`src/rtl/fetch_pkg.sv`:
```
// fetch_pkg: shared constants and types for the instruction fetch front end
package fetch_pkg;
    localparam int INSTR_W  = 32;
    localparam int OPCODE_W = 6;
    localparam int OPC_LSB  = 26;
    localparam int PC_STEP  = 4;
    localparam int PC_W     = 32;
    typedef enum logic [1:0] {S_FETCH, S_WAIT, S_DRAIN} fetch_state_t;
    typedef struct packed {
        logic [INSTR_W-1:0] instr;
        logic [PC_W-1:0]    pc;
    } fetch_entry_t;
endpackage

```
`src/rtl/fetch_fifo.sv`:
```
// fetch_fifo: small synchronous FIFO with flush and a registered head
module fetch_fifo #(
    parameter int W     = 64,
    parameter int DEPTH = 2,
    parameter int CW    = $clog2(DEPTH) + 1
) (
    input  logic          clk,
    input  logic          rst,
    input  logic          flush,
    input  logic          push,
    input  logic          pop,
    input  logic [W-1:0]  din,
    output logic [CW-1:0] count,
    output logic [W-1:0]  head
);
    localparam int PW = $clog2(DEPTH);
    logic [W-1:0]  mem [DEPTH];
    logic [PW-1:0] wr_ptr, rd_ptr;
    always_ff @(posedge clk) begin
        if (rst) begin
            wr_ptr <= '0;
            rd_ptr <= '0;
            count  <= '0;
            for (int i = 0; i < DEPTH; i++) mem[i] <= '0;
        end else if (flush) begin
            rd_ptr <= wr_ptr;
            count  <= '0;
        end else begin
            if (push) begin
                mem[wr_ptr] <= din;
                wr_ptr      <= wr_ptr + 1'b1;
            end
            if (pop) rd_ptr <= rd_ptr + 1'b1;
            count <= count + CW'(push) - CW'(pop);
        end
    end
    assign head = mem[rd_ptr];
endmodule

```
`src/rtl/instr_fetch_unit.sv`:
```
// instr_fetch_unit: PC register, req/ack fetch FSM and prefetch FIFO feeding decode
module instr_fetch_unit
    import fetch_pkg::*;
#(
    parameter int            AW       = 32,
    parameter int            DEPTH    = 2,
    parameter logic [AW-1:0] RESET_PC = '0
) (
    input  logic                clk,
    input  logic                rst,
    output logic                imem_req,
    output logic [AW-1:0]       imem_addr,
    input  logic                imem_ack,
    input  logic [INSTR_W-1:0]  imem_rdata,
    input  logic                pc_src,
    input  logic [AW-1:0]       branch_target,
    output logic                dec_valid,
    input  logic                dec_ready,
    output logic [INSTR_W-1:0]  dec_instr,
    output logic [OPCODE_W-1:0] dec_opcode,
    output logic [AW-1:0]       dec_pc
);
    localparam int CW = $clog2(DEPTH) + 1;
    fetch_state_t         state_q, state_d;
    logic [AW-1:0]        pc_q, pc_d, addr_q;
    logic                 run_q, outstanding, push, pop;
    logic [CW-1:0]        count;
    logic [INSTR_W+AW-1:0] head;
    // run_q keeps imem_req low for the first cycle after reset
    always_comb begin
        outstanding = state_q != S_FETCH;
        imem_req    = run_q && (outstanding || count < CW'(DEPTH));
        imem_addr   = (state_q == S_DRAIN) ? addr_q : pc_q;
        push        = imem_req && imem_ack && !pc_src && state_q != S_DRAIN;
        pop         = dec_valid && dec_ready;
        pc_d        = pc_src ? branch_target : push ? pc_q + AW'(PC_STEP) : pc_q;
        state_d     = (imem_req && !imem_ack)
                    ? ((pc_src || state_q == S_DRAIN) ? S_DRAIN : S_WAIT) : S_FETCH;
    end
    always_ff @(posedge clk) begin
        if (rst) begin
            state_q <= S_FETCH;
            pc_q    <= RESET_PC;
            addr_q  <= '0;
            run_q   <= 1'b0;
        end else begin
            state_q <= state_d;
            pc_q    <= pc_d;
            addr_q  <= imem_addr;
            run_q   <= 1'b1;
        end
    end
    fetch_fifo #(.W(INSTR_W + AW), .DEPTH(DEPTH), .CW(CW)) u_fifo (
        .clk  (clk),
        .rst  (rst),
        .flush(pc_src),
        .push (push),
        .pop  (pop),
        .din  ({imem_rdata, imem_addr}),
        .count(count),
        .head (head)
    );
    assign dec_valid  = count != '0;
    assign dec_instr  = head[AW +: INSTR_W];
    assign dec_pc     = head[AW-1:0];
    assign dec_opcode = dec_instr[OPC_LSB +: OPCODE_W];
endmodule

```
`config.mk`:
```
export PLATFORM = ihp-sg13g2
export DESIGN_NAME = instr_fetch_unit
export DESIGN_NICKNAME = d
export VERILOG_FILES = /design/src/rtl/fetch_pkg.sv /design/src/rtl/fetch_fifo.sv /design/src/rtl/instr_fetch_unit.sv
export SDC_FILE = /design/constraint.sdc
export NUM_CORES = 1
export LEC_CHECK = 0
export BUFFER_PORTS_ARGS = -buffer_cell sg13g2_buf_2
export CAP_MARGIN = 10
export CORE_ASPECT_RATIO = 1.25
export CORE_MARGIN = 20
export CORE_UTILIZATION = 48
export DETAILED_ROUTE_END_ITERATION = 10
export PLACE_DENSITY = 0.81
export SKIP_CTS_REPAIR_TIMING = 1
export SLEW_MARGIN = 20
export SYNTH_ARGS = -nofsm -noshare
export SYNTH_HDL_FRONTEND = slang
export SYNTH_HIERARCHICAL = 1
export SYNTH_SLANG_ARGS = --single-unit
```
`constraint.sdc`:
```
create_clock -name clk -period 1.46 [get_ports clk]
set_input_delay 0.073 -clock clk [delete_from_list [all_inputs] [get_ports clk]]
set_output_delay 0.073 -clock clk [all_outputs]
set_load 0.01 [all_outputs]
```
Yosys cells after proc, flatten, opt, wreduce, memory -nomap -nowiden
Memories as Yosys holds them, arrays and structs flattened. A register that Yosys moved wholly into a read port is not among the register bits.
Cells that the tools add are included.
{"block": "word_totals", "ff_bits": 71, "ram_bits": 128, "in_bits": 69, "output_inout_bits": 104, "word_cells": 54, "mem_count": 1}
{"memory": "u_fifo.mem", "words": 2, "word_bits": 64, "read_ports": 1, "rd_clocked_by_memory_dff": 1, "wr": 2, "line": "fetch_fifo.sv:17", "rtl": "logic [W-1:0] mem [DEPTH];"}
{"block": "classes", "n_addsub": 5, "n_lt_le_gt_ge": 1, "eq_ne": 2, "mux": 18, "bitwise": 2, "reduce_logical": 18}
{"operator": "$mux W32", "count": 3}
{"operator": "$mux W64", "count": 1}
{"operator": "$reduce_or A64 Y1", "count": 1}
{"operator": "$add A32 B3 Y32 const B", "count": 1}
{"operator": "$mux W1", "count": 13}
{"operator": "$reduce_bool A2 Y1", "count": 4}
{"operator": "$logic_and A1 B1 Y1", "count": 6}
{"operator": "$reduce_or A2 Y1", "count": 2}
{"operator": "$add A1 B1 Y1 const B", "count": 2}
{"operator": "$add A2 B1 Y2", "count": 1}
{"operator": "$eq A2 B2 Y1 const B", "count": 1}
{"operator": "$logic_not A1 Y1", "count": 2}
{"operator": "$logic_or A1 B1 Y1", "count": 2}
{"operator": "$lt A2 B2 Y1 const B", "count": 1}
{"operator": "$mux W2", "count": 1}
{"operator": "$ne A2 B2 Y1 const B", "count": 1}
{"operator": "$not A1 Y1", "count": 2}
{"operator": "$reduce_and A2 Y1", "count": 1}
{"operator": "$sub A2 B1 Y2", "count": 1}

Logic depth before layout (Yosys ltp)
Gate-level depths: netlist (run 1).
{"block": "depth", "ltp_word": 12, "mapped_depth": 11, "depth_no_buf": 6}

By module
The synthesis (run 1) kept the hierarchy.
{"mod": "fetch_fifo", "instances": 1, "cells_each": 676, "area_per_inst_um2": 12571.9, "seq_area_each_um2": 6515.5}
{"mod": "instr_fetch_unit", "instances": 1, "cells_each": 366, "area_per_inst_um2": 6462.8, "seq_area_each_um2": 3282.2}

Worst setup path after synthesis (run 1)
Ideal clock, no wire load.
{"block": "synth_path", "path_kind": "flip-flop to flip-flop", "startpoint": "reg u_fifo.count[1]", "endpoint": "mem u_fifo.mem[0][10]", "setup_time_ns": 0.126, "arrival_time_ns": 1.133, "required_ns": 1.334, "slack_ns": 0.201, "path_stages_with_launch": 11, "synth_period_minus_slack_ns": 1.259, "path_cell_list": "dfrbpq_1 -> or2_1 -> a21o_1 -> buf_8 -> inv_1 -> nor2b_2 -> buf_8 -> buf_16 -> buf_16 -> nand3_1 -> a21oi_1"}
{"item": "from (decl)", "line": "fetch_fifo.sv:13", "rtl": "output logic [CW-1:0] count,"}
{"item": "from (signal assigned)", "line": "fetch_fifo.sv:34", "rtl": "count <= count + CW'(push) - CW'(pop);"}
{"item": "to (decl)", "line": "fetch_fifo.sv:17"}

Worst setup path after layout (run 1)
{"block": "layout_path", "startpoint": "reg state_q[1]", "endpoint": "out imem_addr[0]"}
{"block": "layout_between", "elab_chain_len": 2}
{"item": "from (decl)", "line": "instr_fetch_unit.sv:24", "rtl": "fetch_state_t state_q, state_d;"}
{"item": "from (signal assigned)", "line": "instr_fetch_unit.sv:47", "rtl": "state_q <= state_d;"}
{"item": "$eq A2 B2 Y1", "line": "instr_fetch_unit.sv:33", "rtl": "imem_addr = (state_q == S_DRAIN) ? addr_q : pc_q;"}
{"item": "$mux W32", "line": "instr_fetch_unit.sv:33"}
{"item": "to (decl)", "line": "instr_fetch_unit.sv:12", "rtl": "output logic [AW-1:0] imem_addr,"}
No other way between the ends.

==> flow_metrics.env, run 1 <==
export IMPL_outcome="complete, but fails checks"
export IMPL_violations="fanout limit"
export IMPL_cap_violations=0
export IMPL_ys_types=33
export IMPL_clock_sinks=200
export IMPL_required_ps=1390
export IMPL_place_area_um2=21900
export IMPL_critical_path_max_fanout=7
export IMPL_synth_top_area_frac=0.515
export IMPL_syn_area_um2=19000
export IMPL_avgSynthCellArea_um2=18.3
export IMPL_synth_area_top_cells="dfrbpq_1, mux2_1, a21oi_1"
export IMPL_clock_latency_ps=370
export IMPL_ant_nets=0
export IMPL_place_hpwl_mm=32.1
export IMPL_first_global_vias=8856
export IMPL_worstSetupPathType="flip-flop to primary output"
export IMPL_cts_tree="done"
export IMPL_core_area_um2=38900
export IMPL_fin_util=0.634
export IMPL_cp_start_kind="flip-flop"
export IMPL_cts_root_buf="buf_8"
export IMPL_path_clk_slew_ps=30
export IMPL_cp_arrival_ps=1310
export IMPL_cts_path_max_buffers=3
export IMPL_areaGrowthSynthToFinish_pct=29.7
export IMPL_synthTopCellsByCount="dfrbpq_1, a21oi_1, nand3_1"
export IMPL_ios=173
export IMPL_switching_share=0.161
export IMPL_first_pass_iters=4
export IMPL_switching_power_mw=2.16
export IMPL_setup_violations=0
export IMPL_postRouteWirelength_mm=42.0
export IMPL_leakage_nw=1060
export IMPL_post_drt_via_cell_ratio=5.74
export IMPL_relSlewSlack=0.885
export IMPL_power_density_nw_per_um2=543
export IMPL_ys_flop_type="dfrbpq_1"
export IMPL_gr_total_overflow=0
export IMPL_p_int_mw=11.2
export IMPL_drv_fanout=1
export IMPL_synth_most_common_cell="dfrbpq_1"
export IMPL_ys_warn_count=4
export IMPL_die_w_um=218
export IMPL_dieArea_um2=57300
export IMPL_dieHeight_um=263
export IMPL_wl_per_cell_um=26.1
export IMPL_clkPwrFrac=0.366
export IMPL_fin_skew_ps=6.67
export IMPL_initial_core_util=0.489
export IMPL_p_comb_frac=0.064
export IMPL_tightestPinTransition_ps=289
export IMPL_placedCellCount=1479
export IMPL_fin_crit_ps=1380
export IMPL_std_cell_rows=58
export IMPL_finalMaxSlewViolations=0
export IMPL_hold_slack_ps=31.1
export IMPL_place_congestion=0.534
export IMPL_rsz0062_at_grt="true"
export IMPL_hold_viol_final=0
export IMPL_synth_seq_cells=200
export IMPL_nNetsFinal=1672
export IMPL_fmax_ghz=0.725
export IMPL_tapCellCount=0
export IMPL_n_antenna_cell=0
export IMPL_drive_gt1_frac=0.180
export IMPL_drt_initial_drc_count=534
export IMPL_syn_inst=1042
export IMPL_finalNonFillerCells=1609
export IMPL_synth_top_area_cell="dfrbpq_1"
export IMPL_period_share=0.945
export IMPL_yosysSeqAreaShare=0.515
export IMPL_finalSetupTns_ps=0
export IMPL_via_count=9235
export IMPL_grt_use_total=0.0935
export IMPL_cts_inserted_buffers=49
export IMPL_p_seq_frac=0.569
export IMPL_fin_area_um2=24700
export IMPL_antenna_found_initial=0
export IMPL_grt_pass1_wl_mm=62.4
export IMPL_drc_errors=0
export IMPL_crit_path_end_kind="primary output"
export IMPL_hp_class="primary input to flip-flop"
export IMPL_cts_max_level=5
export IMPL_io_buffers=172
export IMPL_grt_max_degree=17
export IMPL_ir_worst_vdd_mv=7.32
layout make-up:
class / instances / area (um2)
clock buffers: 49 / 1500
clock inverters: 8 / 43.5
fillers: 1915 / 14200
tie cells: 200 / 1450
repair buffers: 418 / 4260
inverters: 14 / 78.0
flip-flops and latches: 200 / 9800
multi-input cells: 720 / 7560
metal layers:
layer / vias up / track usage / wire length [um]
Metal5: - / 0 / 0
Metal1: 4762 / - / -
Metal2: 4181 / 0.250 / 23500
Metal3: 292 / 0.136 / 16700
Metal4: 0 / 0.00192 / 1810
stage by stage:
step / setup WS (ps) / total power, mW
4_1_cts: -122 / 13.3
5_1_grt: -38.7 / 13.8
2_1_floorplan: 201 / 8.15
3_5_place_dp: 10.5 / 8.42
3_3_place_gp: 110 / 8.40
6_report: 80.2 / 13.4
worst paths after layout:
path	start	to	slack, ps	cells past startpoint
worst max-delay path	state_q[1]$_SDFF_PP0_	imem_addr[0]	80	5
worst min-delay path	branch_target[12]	pc_q[12]$_SDFFE_PP0P_	30	4
worst max register to register	u_fifo/count[1]$_SDFF_PP0_	pc_q[20]$_SDFFE_PP0P_	90	7
worst min register to register	u_fifo/mem[1][56]$_SDFFCE_PN0P_	u_fifo/mem[1][56]$_SDFFCE_PN0P_	300	2
power by group through the flow:
stage          Clock (mW)  Sequential (mW)  Combinational [mW]
2_1_floorplan           0             7.67               0.475
3_3_place_gp            0             7.69               0.711
3_5_place_dp            0             7.69               0.727
4_1_cts              4.97             7.63               0.732
5_1_grt              5.19             7.64               0.945
6_report             4.91             7.63               0.863
critical path: stages (launching register included):
cell and delay [ps]:
dfrbpq_1 190, nor2b_2 140, buf_2 130, buf_2 130
mux2_1 230, buf_2 120
placed cells by master (no fill, tap or decap), types with 21 or more instances in the layout:
master	n
dlygate4sd3_1	67
nand2_1	93
buf_1	132
tiehi	200
inv_1	21
o21ai_1	85
dfrbpq_1	199
nand3_1	139
buf_2	198
mux2_1	92
and2_1	35
buf_8	45
a21oi_1	150
cells by family (layout without fill, tap and decap cells):
| family | Yosys count | after routing | share of synthesized area |
|---|---|---|---|
| AO/OA/AOI/OAI | 246 | 246 | 0.119 |
| XOR/XNOR | 13 | 13 | 0.00991 |
| buffers and inverters | 120 | 489 | 0.0892 |
| flip-flops | 200 | 200 | 0.515 |
| multiplexers | 101 | 101 | 0.0963 |
| other | 2 | 200 | 0.000763 |
| AND/OR/NAND/NOR | 360 | 360 | 0.170 |
registers in the layout, summed over array words and instances (netlist names), named ones only:
name and flops:
addr_q 32, pc_q 32, run_q 1, state_q 2
u_fifo/count 2, u_fifo/mem 128, u_fifo/rd_ptr 1, u_fifo/wr_ptr 1
Note: power is estimated with default switching activity, not from simulation.
==> run 2: changes to the inputs <==
Settings changed: CORE_ASPECT_RATIO 1.25 to 1.5, PLACE_DENSITY 0.81 to 0.82, SYNTH_HIERARCHICAL 1 to default.
==> run 2 against run 1 <==
Effect of this change:
- the flow still finishes with violations (fanout limit)
- first-iteration DRC count is 8.8% lower
- final cell count increased by 3.1%
- register-to-register slack lost 20 ps
- combinational power is 2.7% lower
- die area decreased by 5.4%
- critical path depth did not move
- cell area down 3.1%
- clock power barely moved
- synthesized cell count up 6.5%
- flip-flop and latch count stayed put
- highest routed layer is now Metal5
==> flow_metrics.env, run 2 <==
export IMPL_outcome="complete, but fails checks"
export IMPL_violations="fanout limit"
export IMPL_std_cell_rows=61
export IMPL_place_area_um2=21000
export IMPL_antenna_found_initial=0
export IMPL_drc_errors=0
export IMPL_ys_types=31
export IMPL_areaGrowthSynthToFinish_pct=35.0
export IMPL_top_regs="u_fifo.mem: 128 flops, addr_q: 32 flops, pc_q: 32 flops"
export IMPL_die_w_um=197
export IMPL_grt_use_total=0.0880
export IMPL_grt_max_degree=17
export IMPL_avgSynthCellArea_um2=16.0
export IMPL_synth_seq_cells=200
export IMPL_relSlewSlack=0.896
export IMPL_regMostFlops="u_fifo.mem"
export IMPL_fmax_ghz=0.712
export IMPL_synth_top_area_frac=0.553
export IMPL_grt_pass1_wl_mm=55.8
export IMPL_wl_per_cell_um=22.9
export IMPL_synth_area_top_cells="dfrbpq_1, nand2_1, o21ai_1"
export IMPL_ios=173
export IMPL_place_congestion=0.527
export IMPL_cts_path_max_buffers=3
export IMPL_cp_arrival_ps=1330
export IMPL_syn_inst=1110
export IMPL_finalMaxSlewViolations=0
export IMPL_finalNonFillerCells=1659
export IMPL_cts_tree="done"
export IMPL_drv_fanout=1
export IMPL_first_pass_iters=5
export IMPL_io_buffers=172
export IMPL_fin_skew_ps=5.92
export IMPL_hp_class="primary input to flip-flop"
export IMPL_clock_sinks=200
export IMPL_synth_top_area_cell="dfrbpq_1"
export IMPL_synth_most_common_cell="nand2_1"
export IMPL_n_antenna_cell=0
export IMPL_core_area_um2=36100
export IMPL_wl_metal2_mm=21.2
export IMPL_cap_violations=0
export IMPL_drt_initial_drc_count=487
export IMPL_dr_wl_metal4_mm=1.57
export IMPL_nFillCells=1678
export IMPL_tightestPinTransition_ps=260
export IMPL_yosysSeqAreaShare=0.553
export IMPL_drive_gt1_frac=0.176
export IMPL_dieHeight_um=275
export IMPL_placedCellCount=1512
export IMPL_nNetsFinal=1722
export IMPL_initial_core_util=0.491
export IMPL_required_ps=1390
export IMPL_hold_viol_final=0
export IMPL_dieArea_um2=54200
export IMPL_fin_crit_ps=1400
export IMPL_gr_total_overflow=0
export IMPL_synthTopCellsByCount="nand2_1, o21ai_1, dfrbpq_1"
export IMPL_via_count=8895
export IMPL_critical_path_max_fanout=8
export IMPL_ant_nets=0
export IMPL_leakage_nw=935
export IMPL_clock_latency_ps=380
export IMPL_cts_max_level=5
export IMPL_rsz0062_at_grt="true"
export IMPL_first_global_vias=8555
export IMPL_path_clk_slew_ps=30
export IMPL_cp_start_kind="flip-flop"
export IMPL_post_drt_via_cell_ratio=5.36
export IMPL_ys_flop_type="dfrbpq_1"
export IMPL_crit_path_end_kind="primary output"
export IMPL_period_share=0.961
export IMPL_cts_inserted_buffers=49
export IMPL_ys_warn_count=1
export IMPL_power_density_nw_per_um2=562
export IMPL_fin_area_um2=23900
export IMPL_cts_root_buf="buf_8"
export IMPL_worstSetupPathType="flip-flop to primary output"
export IMPL_final_common_cell="nand2_1"
export IMPL_postRouteWirelength_mm=37.9
export IMPL_place_hpwl_mm=28.5
export IMPL_syn_area_um2=17700
export IMPL_final_cell_mix="nand2_1, o21ai_1, buf_2"
export IMPL_route_metal3_wl_mm=15.1
export IMPL_largest_register_ffs=128
export IMPL_ir_worst_vdd_mv=11.6
export IMPL_setup_violations=0
export IMPL_tapCellCount=0
-- run 2: cell types whose count changed after synthesis, moves of 8 or more --
cell     change
and4_1      +13
nand3_1    -134
buf_16      -12
nand2_1    +198
o21ai_1    +133
buf_1       +14
buf_4        -8
mux2_1      -77
or2_1        +9
a21oi_1    -114
inv_1       +64
buf_8       -12
-- run 2: cells by family after synthesis --
kind of cell    share of synthesized area
xor+xnor                          0.00983
flops                               0.553
simple gates                        0.207
other cells                      0.000410
compound gates                      0.135
buf+inv                            0.0705
mux                                0.0246
-- run 2: path summary, 6_finish.rpt --
path	from	to	slack (ps)	cells after the start
worst max-delay path	state_q[1]$_SDFF_PP0_	imem_addr[13]	60	5
worst min-delay path	imem_ack	state_q[1]$_SDFF_PP0_	210	3
worst max register to register	u_fifo.count[1]$_SDFF_PP0_	u_fifo.mem[0][47]$_SDFFCE_PN0P_	70	8
worst min register to register	u_fifo.mem[1][36]$_SDFFCE_PN0P_	u_fifo.mem[1][36]$_SDFFCE_PN0P_	300	2
-- run 2: cell type report --
class                           count  area [um2]  area share
Clock buffer                       49        1500      0.0629
Clock inverter                      8        43.5     0.00182
Timing Repair Buffer              386        3990       0.167
Multi-Input combinational cell    738        6710       0.280
Sequential cell                   200        9800       0.410
Inverter                           78         425      0.0177
Tie cell                          200        1450      0.0607
-- run 2: metrics by stage --
stage / total power, mW / TNS [ps] / utilization / setup slack (ps) / hold slack (ps)
6_report: 13.5 / 0 / 0.663 / 56.3 / 212
5_1_grt: 13.8 / -528 / 0.663 / -53.1 / 175
4_1_cts: 13.3 / -2460 / 0.624 / -150 / -186
3_5_place_dp: 8.41 / 0 / 0.582 / 69.7 / 220
3_3_place_gp: 8.39 / 0 / 0.582 / 127 / 222
2_1_floorplan: 8.11 / 0 / - / 239 / 132
-- run 2: where the power goes --
group          internal (mW)  switching (mW)  total, mW
clock                   3.27            1.67       4.94
combinational          0.379           0.461      0.840
sequential              7.61          0.0590       7.67
total                   11.3            2.19       13.5
-- run 2: critical path, stage by stage, from the launching register on --
cell and delay [ps]:
dfrbpq_2 190, nor2b_2 180, buf_2 150, buf_4 130, mux2_2 210, buf_2 100
-- run 2: per-layer routing --
layer   up-vias  part of all wire  global-route usage
Metal5        -           0.00042                   0
Metal4        4             0.041             0.00105
Metal3      237              0.40               0.129
Metal2     3953              0.56               0.234
Metal1     4701                 -                   -
==> run 3: changes to the inputs <==
Settings changed: PLACE_DENSITY 0.82 to 0.7, REMOVE_ABC_BUFFERS from default to 1.
==> run 3 against run 2 <==
Effect of this change:
- the run ends with hold timing, fanout limit unresolved
- total power is essentially flat
- critical path depth unchanged
- count of clock-buffer cells in the layout did not move
- die area unchanged
- core utilization grew 0.35 points
- final cell count increased by 0.30%
- hold slack worse by 220 ps
==> flow_metrics.env, run 3 (synthesized netlist as in run 2, its figures left out) <==
export IMPL_hold_slack_ps=-7.92
export IMPL_drive_gt1_frac=0.175
export IMPL_ant_nets=0
export IMPL_path_clk_slew_ps=30
export IMPL_critPathSlowestCell="mux2_1"
export IMPL_cp_arrival_ps=1290
export IMPL_via_count=8629
export IMPL_r2r_slack_ps=100
export IMPL_tapCellCount=0
export IMPL_ios=173
export IMPL_drc_errors=0
export IMPL_postRouteWirelength_mm=37.4
export IMPL_nFillCells=1819
export IMPL_fmax_ghz=0.733
export IMPL_fin_util=0.667
export IMPL_initial_core_util=0.491
export IMPL_fin_skew_ps=7.58
export IMPL_place_area_um2=21200
export IMPL_r2r_end="u_fifo.mem[0][46]$_SDFFCE_PN0P_"
export IMPL_drt_initial_drc_count=421
export IMPL_period_share=0.934
export IMPL_cts_max_level=5
export IMPL_hp_class="primary input to flip-flop"
export IMPL_clock_sinks=200
export IMPL_finalSetupTns_ps=0
export IMPL_cts_tree="done"
export IMPL_wl_per_cell_um=22.5
export IMPL_holdPathStages=4
export IMPL_cp_start_kind="flip-flop"
export IMPL_critPathTopFamily="buffers and inverters"
export IMPL_outcome="complete, but fails checks"
export IMPL_cp_depth=5
export IMPL_drv_fanout=1
export IMPL_r2r_start="u_fifo.count[1]$_SDFF_PP0_"
export IMPL_tightestPinTransition_ps=273
export IMPL_gr_total_overflow=0
export IMPL_required_ps=1390
export IMPL_fin_area_um2=24000
export IMPL_ir_worst_vdd_mv=13.9
export IMPL_hold_end="u_fifo.count[1]$_SDFF_PP0_"
export IMPL_n_antenna_cell=0
export IMPL_setup_violations=0
export IMPL_place_congestion=0.531
export IMPL_cts_path_max_buffers=3
export IMPL_antenna_found_initial=0
export IMPL_top_regs="u_fifo.mem: 128 flops, addr_q: 32 flops, pc_q: 32 flops"
export IMPL_die_w_um=197
export IMPL_clock_latency_ps=380
export IMPL_fin_crit_ps=1360
export IMPL_final_cell_mix="nand2_1, o21ai_1, tiehi"
export IMPL_first_pass_iters=5
export IMPL_path_cells="nor2b_2, buf_8, buf_4, mux2_1, buf_2"
export IMPL_first_global_vias=8593
export IMPL_finalMaxSlewViolations=0
export IMPL_power_density_nw_per_um2=559
export IMPL_critical_path_max_fanout=7
export IMPL_cpPeakStageDelay_ps=210
export IMPL_place_hpwl_mm=28.4
export IMPL_cts_root_buf="buf_8"
export IMPL_rsz0062_at_grt="true"
export IMPL_dieHeight_um=275
export IMPL_nNetsFinal=1727
export IMPL_cap_violations=0
export IMPL_cts_inserted_buffers=49
export IMPL_areaGrowthSynthToFinish_pct=35.7
export IMPL_largest_register_ffs=128
export IMPL_crit_path_end_kind="primary output"
export IMPL_io_buffers=172
export IMPL_path_buf_inv=3
export IMPL_min_from="dec_ready"
export IMPL_hold_viol_final=1
export IMPL_grt_pass1_wl_mm=55.8
export IMPL_relSlewSlack=0.891
export IMPL_r2r_cells=8
export IMPL_regMostFlops="u_fifo.mem"
export IMPL_post_drt_via_cell_ratio=5.19
export IMPL_dieArea_um2=54200
export IMPL_final_common_cell="nand2_1"
export IMPL_grt_max_degree=17
export IMPL_core_area_um2=36100
export IMPL_leakage_nw=905
export IMPL_violations="hold timing, fanout limit"
export IMPL_grt_use_total=0.0881
export IMPL_worstSetupPathType="flip-flop to primary output"
export IMPL_std_cell_rows=61
[run 3: changes by cell type in the layout (fill, tap and decap cells not counted), sizes merged]
cell  before  now
buf      367  372
[run 3: metal layers]
metal | global-route usage | vias to the layer above | wire length (um)
Metal1 | - | 4703 | -
Metal2 | 0.222 | 3792 | 20500
Metal3 | 0.139 | 132 | 16100
Metal4 | 0.0000811 | 2 | 726
Metal5 | 0 | - | 5
[run 3: area by class of cell]
type / instances / area, um2 / share of cell area
clock buffers: 49 / 1500 / 0.0625
multi-input cells: 738 / 6710 / 0.279
inverters: 78 / 425 / 0.0177
repair buffers: 391 / 4120 / 0.171
clock inverters: 8 / 43.5 / 0.00181
tie cells: 200 / 1450 / 0.0604
flip-flops and latches: 200 / 9800 / 0.408
[run 3: worst max path at each step]
stage,from,endpoint,slack [ps]
final,state_q[1]$_SDFF_PP0_,imem_addr[16],100
after CTS,state_q[1]$_SDFF_PP0_,imem_addr[20],-130
after global routing,state_q[1]$_SDFF_PP0_,imem_addr[16],-10
after detailed placement,pc_q[3]$_SDFFE_PP0P_,pc_q[20]$_SDFFE_PP0P_,4
after global placement,pc_q[3]$_SDFFE_PP0P_,pc_q[20]$_SDFFE_PP0P_,60
after floorplan,u_fifo.count[1]$_SDFF_PP0_,u_fifo.mem[0][0]$_SDFFCE_PN0P_,-2070
[run 3: stage by stage]
step,std cells,hold slack (ps),worst slack (ps),total power [mW]
2_1_floorplan,1216,126,-2070,8.07
3_3_place_gp,1527,216,55.6,8.42
3_5_place_dp,1527,219,4.39,8.42
4_1_cts,1584,-197,-130,13.4
5_1_grt,1664,6.84,-14.8,13.8
6_report,1664,-7.92,95.9,13.4
[run 3: where the power goes]
group	total [mW]	switching (mW)	internal [mW]
combinational	0.836	0.454	0.381
sequential	7.67	0.0587	7.61
clock	4.94	1.67	3.27
total	13.4	2.18	11.3
[run 3: worst reg2reg max path, delay by kind of cell (launching register included)]
kind	cells	stage delay (ps)
AO/OA/AOI/OAI	2	220
buffers and inverters	3	420
AND/OR/NAND/NOR	3	360
flip-flops	1	220
